==> src/rtl/sync_pkg.sv <==
// sync_pkg: shared types and helpers for sync_debounce_edge
package sync_pkg;
  typedef struct packed {
    logic rise;
    logic fall;
  } edge_t;
  function automatic int filt_cnt_w(int n);
    return (n < 1) ? 1 : $clog2(n + 1);
  endfunction
endpackage

==> src/rtl/sync_debounce_ch.sv <==
// sync_debounce_ch: one channel of synchroniser, stability filter, edge pulses and sticky flag
//   clk, rst_n         clock, async active-low reset
//   din                asynchronous level input
//   clr                synchronous clear of event_sticky
//   dout               synchronised, filtered level
//   rise, fall         one-cycle pulses in the first cycle dout shows a new value
//   event_sticky       set by rise/fall, held until clr
module sync_debounce_ch
  import sync_pkg::*;
#(
  parameter int   N_STAGE       = 2,
  parameter int   FILTER_CYCLES = 4,
  parameter logic RST_BIT       = 1'b0
) (
  input  logic clk,
  input  logic rst_n,
  input  logic din,
  input  logic clr,
  output logic dout,
  output logic rise,
  output logic fall,
  output logic event_sticky
);
  localparam int CW = filt_cnt_w(FILTER_CYCLES);
  localparam logic [CW-1:0] TC = CW'(FILTER_CYCLES - 1);
  if (N_STAGE < 2) begin : g_bad_n_stage
    $error("sync_debounce_ch: N_STAGE must be >= 2");
  end
  if (FILTER_CYCLES < 1) begin : g_bad_filter
    $error("sync_debounce_ch: FILTER_CYCLES must be >= 1");
  end
  (* ASYNC_REG = "TRUE" *) logic [N_STAGE-1:0] sr;
  logic [CW-1:0] cnt;
  edge_t ed;
  logic s, upd;
  assign s    = sr[N_STAGE-1];
  // any cycle with s == dout clears cnt, so reaching TC means FILTER_CYCLES consecutive differing cycles
  assign upd  = (s != dout) && (cnt == TC);
  assign rise = ed.rise;
  assign fall = ed.fall;
  always_ff @(posedge clk or negedge rst_n)
    if (!rst_n) begin
      sr           <= {N_STAGE{RST_BIT}};
      dout         <= RST_BIT;
      cnt          <= '0;
      ed           <= '0;
      event_sticky <= 1'b0;
    end else begin
      sr           <= {sr[N_STAGE-2:0], din};
      dout         <= upd ? s : dout;
      cnt          <= (s == dout || upd) ? '0 : cnt + 1'b1;
      ed           <= '{rise: upd & s, fall: upd & ~s};
      // set term is the registered pulse, so a coincident clr loses
      event_sticky <= (event_sticky & ~clr) | ed.rise | ed.fall;
    end
endmodule

==> src/rtl/sync_debounce_edge.sv <==
// sync_debounce_edge: multi-channel synchroniser + debounce filter with edge pulses and sticky flags
//   clk, rst_n         clock, async active-low reset
//   din[SIZE]          asynchronous level inputs
//   clr[SIZE]          per-channel synchronous clear of event_sticky
//   dout[SIZE]         synchronised, filtered levels
//   rise/fall[SIZE]    one-cycle filtered edge pulses
//   event_sticky[SIZE] per-channel sticky edge flag
module sync_debounce_edge
  import sync_pkg::*;
#(
  parameter int              SIZE          = 1,
  parameter int              N_STAGE       = 2,
  parameter int              FILTER_CYCLES = 4,
  parameter logic [SIZE-1:0] RST_VAL       = '0
) (
  input  logic            clk,
  input  logic            rst_n,
  input  logic [SIZE-1:0] din,
  input  logic [SIZE-1:0] clr,
  output logic [SIZE-1:0] dout,
  output logic [SIZE-1:0] rise,
  output logic [SIZE-1:0] fall,
  output logic [SIZE-1:0] event_sticky
);
  for (genvar i = 0; i < SIZE; i++) begin : g_ch
    sync_debounce_ch #(
      .N_STAGE      (N_STAGE),
      .FILTER_CYCLES(FILTER_CYCLES),
      .RST_BIT      (RST_VAL[i])
    ) u_ch (
      .clk         (clk),
      .rst_n       (rst_n),
      .din         (din[i]),
      .clr         (clr[i]),
      .dout        (dout[i]),
      .rise        (rise[i]),
      .fall        (fall[i]),
      .event_sticky(event_sticky[i])
    );
  end
endmodule

==> config.mk <==
export PLATFORM = asap7
export DESIGN_NAME = sync_debounce_edge
export DESIGN_NICKNAME = d
export VERILOG_FILES = /design/src/rtl/sync_pkg.sv /design/src/rtl/sync_debounce_ch.sv /design/src/rtl/sync_debounce_edge.sv
export SDC_FILE = /design/constraint.sdc
export NUM_CORES = 1
export LEC_CHECK = 0
export ABC_CLOCK_PERIOD_IN_PS = 290
export BUFFER_PORTS_ARGS = -buffer_cell BUFx2_ASAP7_75t_R
export CAP_MARGIN = 40
export CORE_AREA = 1 1 5.1 5.3
export CORNER = WC
export CTS_BUF_LIST = BUFx16f_ASAP7_75t_R
export DETAILED_ROUTE_END_ITERATION = 8
export DIE_AREA = 0 0 6.1 6.3
export HOLD_SLACK_MARGIN = 10.0
export MAX_ROUTING_LAYER = M5
export PLACE_DENSITY = 0.6
export RECOVER_POWER = 100
export SYNTH_ARGS = -nofsm -noshare
export SYNTH_HDL_FRONTEND = slang
export SYNTH_SLANG_ARGS = --single-unit
==> constraint.sdc <==
# times in ps, capacitances in fF
create_clock -name clk -period 290 [get_ports clk]
set_input_delay 29 -clock clk [delete_from_list [all_inputs] [get_ports clk]]
set_output_delay 29 -clock clk [all_outputs]
set_load 10 [all_outputs]
==> results of run 1 <==
## placed cells by master, fill, tap and decap left out, types with 2 or more instances in the layout
cell type,netlist,final
BUFx2,0,11
DFFASRHQNx1,9,9
TIEHIx1,1,9
INVx1,8,7
BUFx16f,0,3
INVx2,0,2
XOR2x2,2,2
AND2x2,2,2
OA211x2,2,2
## Yosys cell counts, drive strengths merged
library cell and number:
DFFASRHQN 9, INV 8, AND2 2, AND4 2
OA211 2, XOR2 2, AO21 1, BUF 1
NAND2 1, NOR2 1, OA21 1, TIEHI 1
## area by class of cell
cell class | instances | area [um2]
Fill cell | 101 | 8.22
Clock inverter | 1 | 0.0583
Tap cell | 30 | 0.875
Sequential cell | 9 | 3.41
Timing Repair Buffer | 11 | 0.802
Clock buffer | 3 | 0.962
Tie cell | 9 | 0.394
Multi-Input combinational cell | 12 | 1.31
Inverter | 8 | 0.365
## critical path: cells and delay by family, from the launching register on
kind,cells,cell delay [ps]
flip-flops,1,106
buffers and inverters,2,86
## layer usage
metal	global-route usage	wire, um	vias up
M1	-	-	127
M2	0.0501	25	177
M3	0.0537	38	16
M4	0.0321	11	6
M5	0.0207	3	0
M6	-	0	0
M7	-	0	-
## cell families (layout without fill, tap and decap cells)
kind of cell,Yosys count,after routing,synth area share
flip-flops,9,9,0.648
XOR/XNOR,2,2,0.0609
AO/OA/AOI/OAI,4,4,0.0803
other,1,9,0.00831
AND/OR/NAND/NOR,6,6,0.108
buffers and inverters,9,23,0.0942
## report_power, final
| group | internal, mW | switching, mW |
|---|---|---|
| Clock | 0.0564 | 0.0151 |
| Combinational | 0.0169 | 0.0201 |
| Sequential | 0.0308 | 0.00571 |
## per-stage QoR
stage | cell area, um2 | instances | power [mW] | hold slack, ps | setup WS (ps)
final | 8.18 | 83 | 0.145 | 26.3 | 19.9
after global routing | 8.18 | 83 | 0.149 | 27.1 | 14.0
after CTS | 8.11 | 82 | 0.146 | 10.1 | 18.6
after global placement | 6.87 | 75 | 0.0735 | 34.4 | 44.8
after detailed placement | 6.87 | 75 | 0.0734 | 34.6 | 43.9
after floorplan | 5.63 | 39 | 0.0673 | 0.752 | 29.8
## flip-flops by register name (all words and copies together) (netlist names)
signal	flops
g_ch.u_ch.rise	1
g_ch.u_ch.sr	2
g_ch.u_ch.event_sticky	1
g_ch.u_ch.cnt	3
g_ch.u_ch.dout	1
g_ch.u_ch.fall	1
## timing repair
action	4_1_cts	5_1_grt
hold buffers	3	1
setup buffers	0	0
setup endpoints to repair	0	0
resized for setup	0	0
endpoints found under the hold margin	10	1
## how the worst min path moves through the flow
| stage | from | endpoint | depth (start not counted) |
|---|---|---|---|
| 6_report | clr | g_ch[0].u_ch.event_sticky | 3 |
| 3_3_place_gp | rst_n | g_ch[0].u_ch.dout | 1 |
| 2_1_floorplan | rst_n | g_ch[0].u_ch.cnt[0] | 0 |
| 5_1_grt | clr | g_ch[0].u_ch.event_sticky | 3 |
| 4_1_cts | din | g_ch[0].u_ch.sr[0] | 2 |
| 3_5_place_dp | rst_n | g_ch[0].u_ch.dout | 1 |
==> run metrics, run 1 <==
drt first pass iters 2; Iter 0 DRT Violations 7; post-synth top area share 0.648; Yosys Warn Count 1; Final min period 270 ps; residual DRC count 0; max cap viols 0; first-pass GRT wire length 133 um; Tcrit/Tclk final 0.931; final setup fails 0; clock sink total 9; diodes inserted 0; die area 38.4 um2; power per cell area 17,700 mW/mm2; CP Launch Type flip-flop; maximum clock path buffer count 2; Worst EP arrival 241 ps; # rows 15; clock root buffer master BUFx16f; worst r2r src g_ch[0].u_ch.cnt[0]; Slew HR 0.748; die width 6.10 um; Synth area leaders DFFASRHQNx1 (65%), INVx1 (6.6%), XOR2x2 (6.1%); Total Routing Usage GR 0.0405; Final Hold Vio Count 0; Port Buffers 7; Yosys cell types 13; share of layout cells above drive strength 1 0.453; H-tree depth 1; crit-path max FO 3; P_leak 78.3 nW; core area 16.4 um2; critical path class flip-flop to primary output; Setup TNS 0 ps; Worst EP required 261 ps; reg-to-reg critical path endpoint g_ch[0].u_ch.dout; Critical Path, Cell by Cell INVx2 -> BUFx2; Worst Skew 1.46 ps; DR vias 326; status completed; Core Util, Final 0.499; Peak supply drop 4.18 mV; Clk Latency, worst-skew pair 48 ps; Post-Syn Instances 31; via/cell ratio 3.93; final net count 58; Avg WL per Cell 0.940 um; slowest cell delay on critical path 106 ps; Worst path slowest cell DFFASRHQNx1; flop2flop setup slack 41 ps; mapped cell area 5.26 um2; CP endpoint dout; sequential-to-total area share from yosys stat 0.648; Slew Limit Fails 0; Yosys reg bits 9; HPWL Detailed 58.7 um; remaining global-route overflow 0; largest net degree at the start of global routing 10; hold crit path type input pin to flip-flop; CTS tree built; TritonCTS Buffers 3; unrepaired setup endpoints after global routing no; cell accounting for the most synthesized area DFFASRHQNx1; Final ANT Viol Nets 0; f_max 3700 MHz; Initial Utilization 0.321; Worst Reg-to-Reg Cells 3; mean post-synth cell area 0.170 um2; GP Congestion 0.516; die height 6.30 um; vias in the first global route 315; I/O pins 8; CP startpoint g_ch[0].u_ch.dout; area grow syn2layout 55.4%; clock transition at the registers of the reported paths 11 ps; Critical Path End Type primary output; WL final 78 um; worst slew pin tran 80.8 ps
Note: power is estimated with default switching activity, not from simulation.
==> run 2: changes to the inputs <==
--- a/config.mk
+++ b/config.mk
@@ -7,2 +7,3 @@
 export LEC_CHECK = 0
+export ABC_AREA = 1
 export ABC_CLOCK_PERIOD_IN_PS = 290
@@ -17,3 +18,3 @@
 export MAX_ROUTING_LAYER = M5
-export PLACE_DENSITY = 0.6
+export PLACE_DENSITY = 0.61
 export RECOVER_POWER = 100
--- a/constraint.sdc
+++ b/constraint.sdc
@@ -4,2 +4,2 @@
 set_output_delay 29 -clock clk [all_outputs]
-set_load 10 [all_outputs]
+set_load 2 [all_outputs]
==> run 2 against run 1 <==
Against the previous run:
- worst setup slack better by 15 ps
- flip-flop and latch count unchanged
- count of clock-buffer cells in the layout unchanged
- cell count up 2.4%
- largest power group unchanged
- critical path depth unchanged
- design area up 2.0%
- register-to-register slack better by 3 ps
- global-route usage up 0.050 points
- fmax up 5.7%
- total power down 7.9%
- clock skew up 0.12 ps
==> run metrics, run 2 <==
status completed; Hold Path End g_ch[0].u_ch.sr[0]; vias in the first global route 342 (+8.6%); Simple-Gate Fraction of Synth Area 0.236 (+0.128); Port Buffers 7 (unchanged); f_max 3910 MHz (+5.7%); mapped cell area 5.50 um2 (+4.4%); Peak supply drop 4.33 mV (+3.7%); critical path class flip-flop to primary output; worst r2r src g_ch[0].u_ch.dout; drt first pass iters 2 (unchanged); final worst slack 34.5 ps (+14.6 ps); Final ANT Viol Nets 0 (unchanged); critical path depth in cells 2 (unchanged); post-route insts no fill 85 (+2.4%); Biggest register g_ch.u_ch.cnt; number of flip-flops in the largest register 3 (unchanged); flop2flop setup slack 44 ps (+3 ps); diodes inserted 0 (unchanged); Clk Latency, worst-skew pair 48 ps (about the same); Cells after DPL 78 (+4.0%); TritonCTS Buffers 3 (unchanged); reg-to-reg critical path endpoint g_ch[0].u_ch.cnt[1]; area grow syn2layout 51.7%; core area 16.4 um2 (unchanged); remaining global-route overflow 0 (unchanged); most frequent cells in the layout BUFx2 (10), INVx1 (9), DFFASRHQNx1 (9), TIEHIx1 (9); cts repair resizes 0 (unchanged); Worst path slowest cell DFFASRHQNx1; share of layout cells above drive strength 1 0.327 (-0.126); GP Congestion 0.518 (+0.47%); final setup fails 0 (unchanged); power per cell area 16,000 mW/mm2 (-9.7%); maximum clock path buffer count 2 (unchanged); async set-reset flop share out of synthesis 1.00 (unchanged); unrepaired setup endpoints after global routing no; Final min period 255 ps (-14.6 ps); Worst Reg-to-Reg Cells 2 (-1); M2 wire length 28 um (+12%); fin area 8.34 um2 (+2.0%); CTS tree built; complex-gate fraction of the synthesized area 0.0212 (-0.0591); worst slew pin tran 86.7 ps (+5.99 ps); Iter 0 DRT Violations 8 (+1); die area 38.4 um2 (unchanged); Post-Syn Instances 33 (+6.5%); commonest non-fill, non-tap cell in the layout BUFx2; Critical Path, Cell by Cell INVx5 -> BUFx2; Worst Skew 1.58 ps (+0.116 ps); predominant post-synthesis flop cell DFFASRHQNx1; largest net degree at the start of global routing 10 (unchanged); Yosys Warn Count 1 (unchanged); H-tree depth 1 (unchanged); Worst EP arrival 227 ps (-15 ps); DR vias 323 (-0.92%); first-pass GRT wire length 137 um (+3.0%); hold crit path type input pin to flip-flop; residual DRC count 0 (unchanged); cell accounting for the most synthesized area DFFASRHQNx1; Avg WL per Cell 0.953 um (+1.4%); final net count 60 (+3.4%); M3 wire len 38 um (unchanged); Synth area leaders DFFASRHQNx1 (62%), INVx1 (6.4%), NOR2x2 (5.3%); Overall Power 0.134 mW (-7.9%); mean post-synth cell area 0.167 um2 (-1.9%); Slew Limit Fails 0 (unchanged); post-synth top area share 0.621 (-0.0275); crit-path max FO 4 (+1); Worst EP required 261 ps (about the same); Tcrit/Tclk final 0.881 (-0.0503); Slew HR 0.729 (-0.0187); slowest cell delay on critical path 117 ps (+10 ps); M4 Wirelength 10 um (-9.1%); Setup TNS 0 ps (unchanged); setup slack after placement 43.7 ps (-0.181 ps); most frequent cells after synthesis DFFASRHQNx1 (9), INVx1 (8), NAND2x1 (3); max cap viols 0 (unchanged); # rows 15 (unchanged); I/O pins 8 (unchanged); HPWL Detailed 62 um (+5.6%); Fin Hold WS 11.0 ps (-15.2 ps); post-synthesis adder-cell area fraction 0 (unchanged); # Post-CTS Setup Buffers 0 (unchanged); CP bufs+invs 2 (unchanged); via/cell ratio 3.80 (-3.3%); clock root buffer master BUFx16f; Final Hold Vio Count 0 (unchanged); clock transition at the registers of the reported paths 11 ps (about the same); die height 6.30 um (unchanged); Critical Path End Type primary output; Initial Utilization 0.335 (+0.0143); CP Launch Type flip-flop; worst hold path startpoint din; Yosys reg bits 9 (unchanged); P_leak 79.6 nW (+1.6%); Total Routing Usage GR 0.0410 (+0.000503); Core Util, Final 0.508 (+0.00978); Yosys cell types 14 (+1); delay-heaviest family, CP flip-flops; WL final 81 um (+3.8%); most frequent cell after synthesis DFFASRHQNx1; largest family of logic cells by synthesized area simple AND/OR/NAND/NOR gates; Hold Path Depth 2 (-1); Area after DPL 7.23 um2 (+5.3%); die width 6.10 um (unchanged); clock sink total 9 (unchanged); sequential-to-total area share from yosys stat 0.621 (-0.0275); xor/xnor cell area share of the yosys netlist 0.0318 (-0.0291); top flop regs g_ch.u_ch.cnt x3, g_ch.u_ch.sr x2
## run 2: what timing repair did
item,CTS,global route
hold endpoints to repair,10,0
hold buffers,3,0
setup endpoints to repair,0,0
## run 2: worst max path at each step
stage | start | end
final | g_ch[0].u_ch.dout | dout
after global routing | g_ch[0].u_ch.dout | dout
after CTS | g_ch[0].u_ch.dout | dout
after detailed placement | g_ch[0].u_ch.sr[1] | g_ch[0].u_ch.cnt[1]
after global placement | g_ch[0].u_ch.dout | g_ch[0].u_ch.cnt[2]
after floorplan | g_ch[0].u_ch.sr[1] | g_ch[0].u_ch.cnt[1]
## run 2: layout make-up
type                            instances  area, um2
Tie cell                                9      0.394
Clock inverter                          1     0.0437
Timing Repair Buffer                   10      0.729
Fill cell                              83       8.06
Inverter                                9      0.452
Clock buffer                            3      0.962
Sequential cell                         9       3.41
Multi-Input combinational cell         14       1.47
Tap cell                               30      0.875
## run 2: cell families (layout without fill, tap and decap cells)
logic type | Yosys count | count (layout)
buffers and inverters | 9 | 23
xor gates and xnor gates | 1 | 1
AOI/OAI and AO/OA | 1 | 1
and+or+nand+nor | 12 | 12
DFF | 9 | 9
other | 1 | 9
## run 2: routing by layer
| layer | vias to the layer above | GRT usage | part of all wire |
|---|---|---|---|
| M1 | 128 | - | - |
| M6 | 0 | - | 0 |
| M3 | 14 | 0.0513 | 0.47 |
| M5 | 0 | 0.0229 | 0.037 |
| M7 | - | - | 0 |
| M4 | 4 | 0.0275 | 0.12 |
| M2 | 177 | 0.0574 | 0.35 |
## run 2: worst reg2reg max path: stages (launching register included)
cell and delay, ps:
DFFASRHQNx1 111, XOR2x1 54, AND3x2 48
## run 2: report_power, final
part           switching (mW)  total, mW  internal (mW)
sequential            0.00626     0.0369         0.0306
clock                  0.0145     0.0707         0.0562
combinational          0.0136     0.0261         0.0124
==> run 3: changes to the inputs <==
Settings changed: ABC_AREA 1 to unset, PLACE_DENSITY 0.61 to 0.6.
==> run 3 against run 2 <==
Against the previous run:
- critical path type unchanged
- clock skew decreased by 0.28 ps
- critical path depth unchanged
- first-iteration DRC count decreased by 63%
==> run metrics, run 3 (synthesized netlist as in run 1, its figures left out) <==
status completed; f_max 3980 MHz (+1.7%); DR vias 326 (+0.93%); remaining global-route overflow 0 (unchanged); # Post-CTS Setup Buffers 0 (unchanged); die area 38.4 um2 (unchanged); Clk Latency, worst-skew pair 48 ps (about the same); CTS tree built; die height 6.30 um (unchanged); unrepaired setup endpoints after global routing no; commonest non-fill, non-tap cell in the layout BUFx2; Port Buffers 7 (unchanged); drt first pass iters 2 (unchanged); Total Routing Usage GR 0.0382 (-0.00278); fin area 8.16 um2 (-2.1%); filler cell count 90 (+8.4%); power per cell area 16,600 mW/mm2 (+3.5%); GP Congestion 0.500 (-3.5%); WL final 75 um (-7.4%); most frequent cells in the layout BUFx2 (11), DFFASRHQNx1 (9), TIEHIx1 (9); M2 wire length 26 um (-7.1%); crit-path max FO 3 (-1); vias in the first global route 326 (-4.7%); core area 16.4 um2 (unchanged); Slew Limit Fails 0 (unchanged); Hold Path End g_ch[0].u_ch.event_sticky; number of flip-flops in the largest register 3 (unchanged); die width 6.10 um (unchanged); Worst EP arrival 222 ps (-4 ps); hold_buf cts 4 (+1); worst hold path startpoint clr; area occupied by multi-input gates 1.31 um2 (-11%); Area after DPL 6.85 um2 (-5.2%); Worst Skew 1.30 ps (-0.281 ps); CP Launch Type flip-flop; flop2flop setup slack 41 ps (-3 ps); largest net degree at the start of global routing 10 (unchanged); max cap viols 0 (unchanged); reg-to-reg critical path endpoint g_ch[0].u_ch.dout; first-pass GRT wire length 132 um (-3.6%); I/O pins 8 (unchanged); Setup TNS 0 ps (unchanged); M4 Wirelength 9 um (-10%); Peak supply drop 3.87 mV (-11%); H-tree depth 1 (unchanged); Hold Path Depth 3 (+1); share of layout cells above drive strength 1 0.434 (+0.107); Register Area 3.41 um2 (unchanged); Avg WL per Cell 0.904 um (-5.2%); Critical Path End Type primary output; clock transition at the registers of the reported paths 11 ps (about the same); final net count 58 (-3.3%); Slew HR 0.772 (+0.0435); cts repair resizes 0 (unchanged); P_leak 78.0 nW (-2.0%); Final min period 251 ps (-4.31 ps); # rows 15 (unchanged); hold crit path type input pin to flip-flop; Final Hold Vio Count 0 (unchanged); final setup fails 0 (unchanged); worst slew pin tran 72.8 ps (-13.9 ps); Worst Reg-to-Reg Cells 3 (+1); HPWL Detailed 56.7 um (-8.5%); top flop regs g_ch.u_ch.cnt x3, g_ch.u_ch.sr x2; Initial Utilization 0.321 (-0.0143); residual DRC count 0 (unchanged); critical path class flip-flop to primary output; Final ANT Viol Nets 0 (unchanged); maximum clock path buffer count 2 (unchanged); via/cell ratio 3.93 (+3.4%); TritonCTS Buffers 3 (unchanged); M3 wire len 38 um (unchanged); Tcrit/Tclk final 0.866 (-0.0149); Worst EP required 261 ps (about the same); worst r2r src g_ch[0].u_ch.cnt[0]; clock root buffer master BUFx16f; diodes inserted 0 (unchanged); area grow syn2layout 55.1%; clock sink total 9 (unchanged); Biggest register g_ch.u_ch.cnt; Iter 0 DRT Violations 3 (-5)
## run 3: per-stage QoR
step / utilization / power, mW / cells / hold WS [ps] / setup slack (ps)
after global routing: 0.498 / 0.140 / 83 / 28.1 / 32.2
final: 0.498 / 0.135 / 83 / 26.4 / 38.8
after detailed placement: 0.418 / 0.0637 / 75 / 34.9 / 41.1
after CTS: 0.498 / 0.136 / 83 / 27.6 / 37.9
after global placement: 0.418 / 0.0635 / 75 / 34.7 / 43.3
after floorplan: - / 0.0574 / 39 / 0.752 / 37.6
## run 3: worst max-delay path, stage by stage (launching register included)
cell and delay (ps):
DFFASRHQNx1 102, INVx1 33, BUFx2 39
## run 3: report_power, final
part           switching, mW  internal (mW)  total (mW)
Sequential           0.00555         0.0308      0.0364
Clock                 0.0154         0.0564      0.0718
Combinational         0.0106         0.0166      0.0272
## run 3: layer usage
| layer | up-vias | share of wire | global-route usage |
|---|---|---|---|
| M6 | 0 | 0 | - |
| M7 | - | 0 | - |
| M2 | 179 | 0.35 | 0.0562 |
| M3 | 14 | 0.51 | 0.0513 |
| M1 | 127 | - | - |
| M4 | 6 | 0.12 | 0.0183 |
| M5 | 0 | 0.027 | 0.0207 |
## run 3: worst max path at each step
stage | startpoint | slack (ps) | to
floorplan | g_ch[0].u_ch.dout | 38 | g_ch[0].u_ch.cnt[2]
global placement | g_ch[0].u_ch.cnt[0] | 43 | g_ch[0].u_ch.dout
detailed placement | g_ch[0].u_ch.cnt[0] | 41 | g_ch[0].u_ch.dout
CTS | g_ch[0].u_ch.dout | 38 | dout
global route | g_ch[0].u_ch.cnt[0] | 32 | g_ch[0].u_ch.dout
finish | g_ch[0].u_ch.dout | 39 | dout
## run 3: final cells by class
cell class              instances  share of cell area
flip-flops and latches          9               0.418
tie cells                       9              0.0482
repair buffers                 11              0.0982
multi-input cells              12               0.161
clock buffers                   3               0.118
inverters                       8              0.0429
well taps                      30               0.107
clock inverters                 1             0.00714
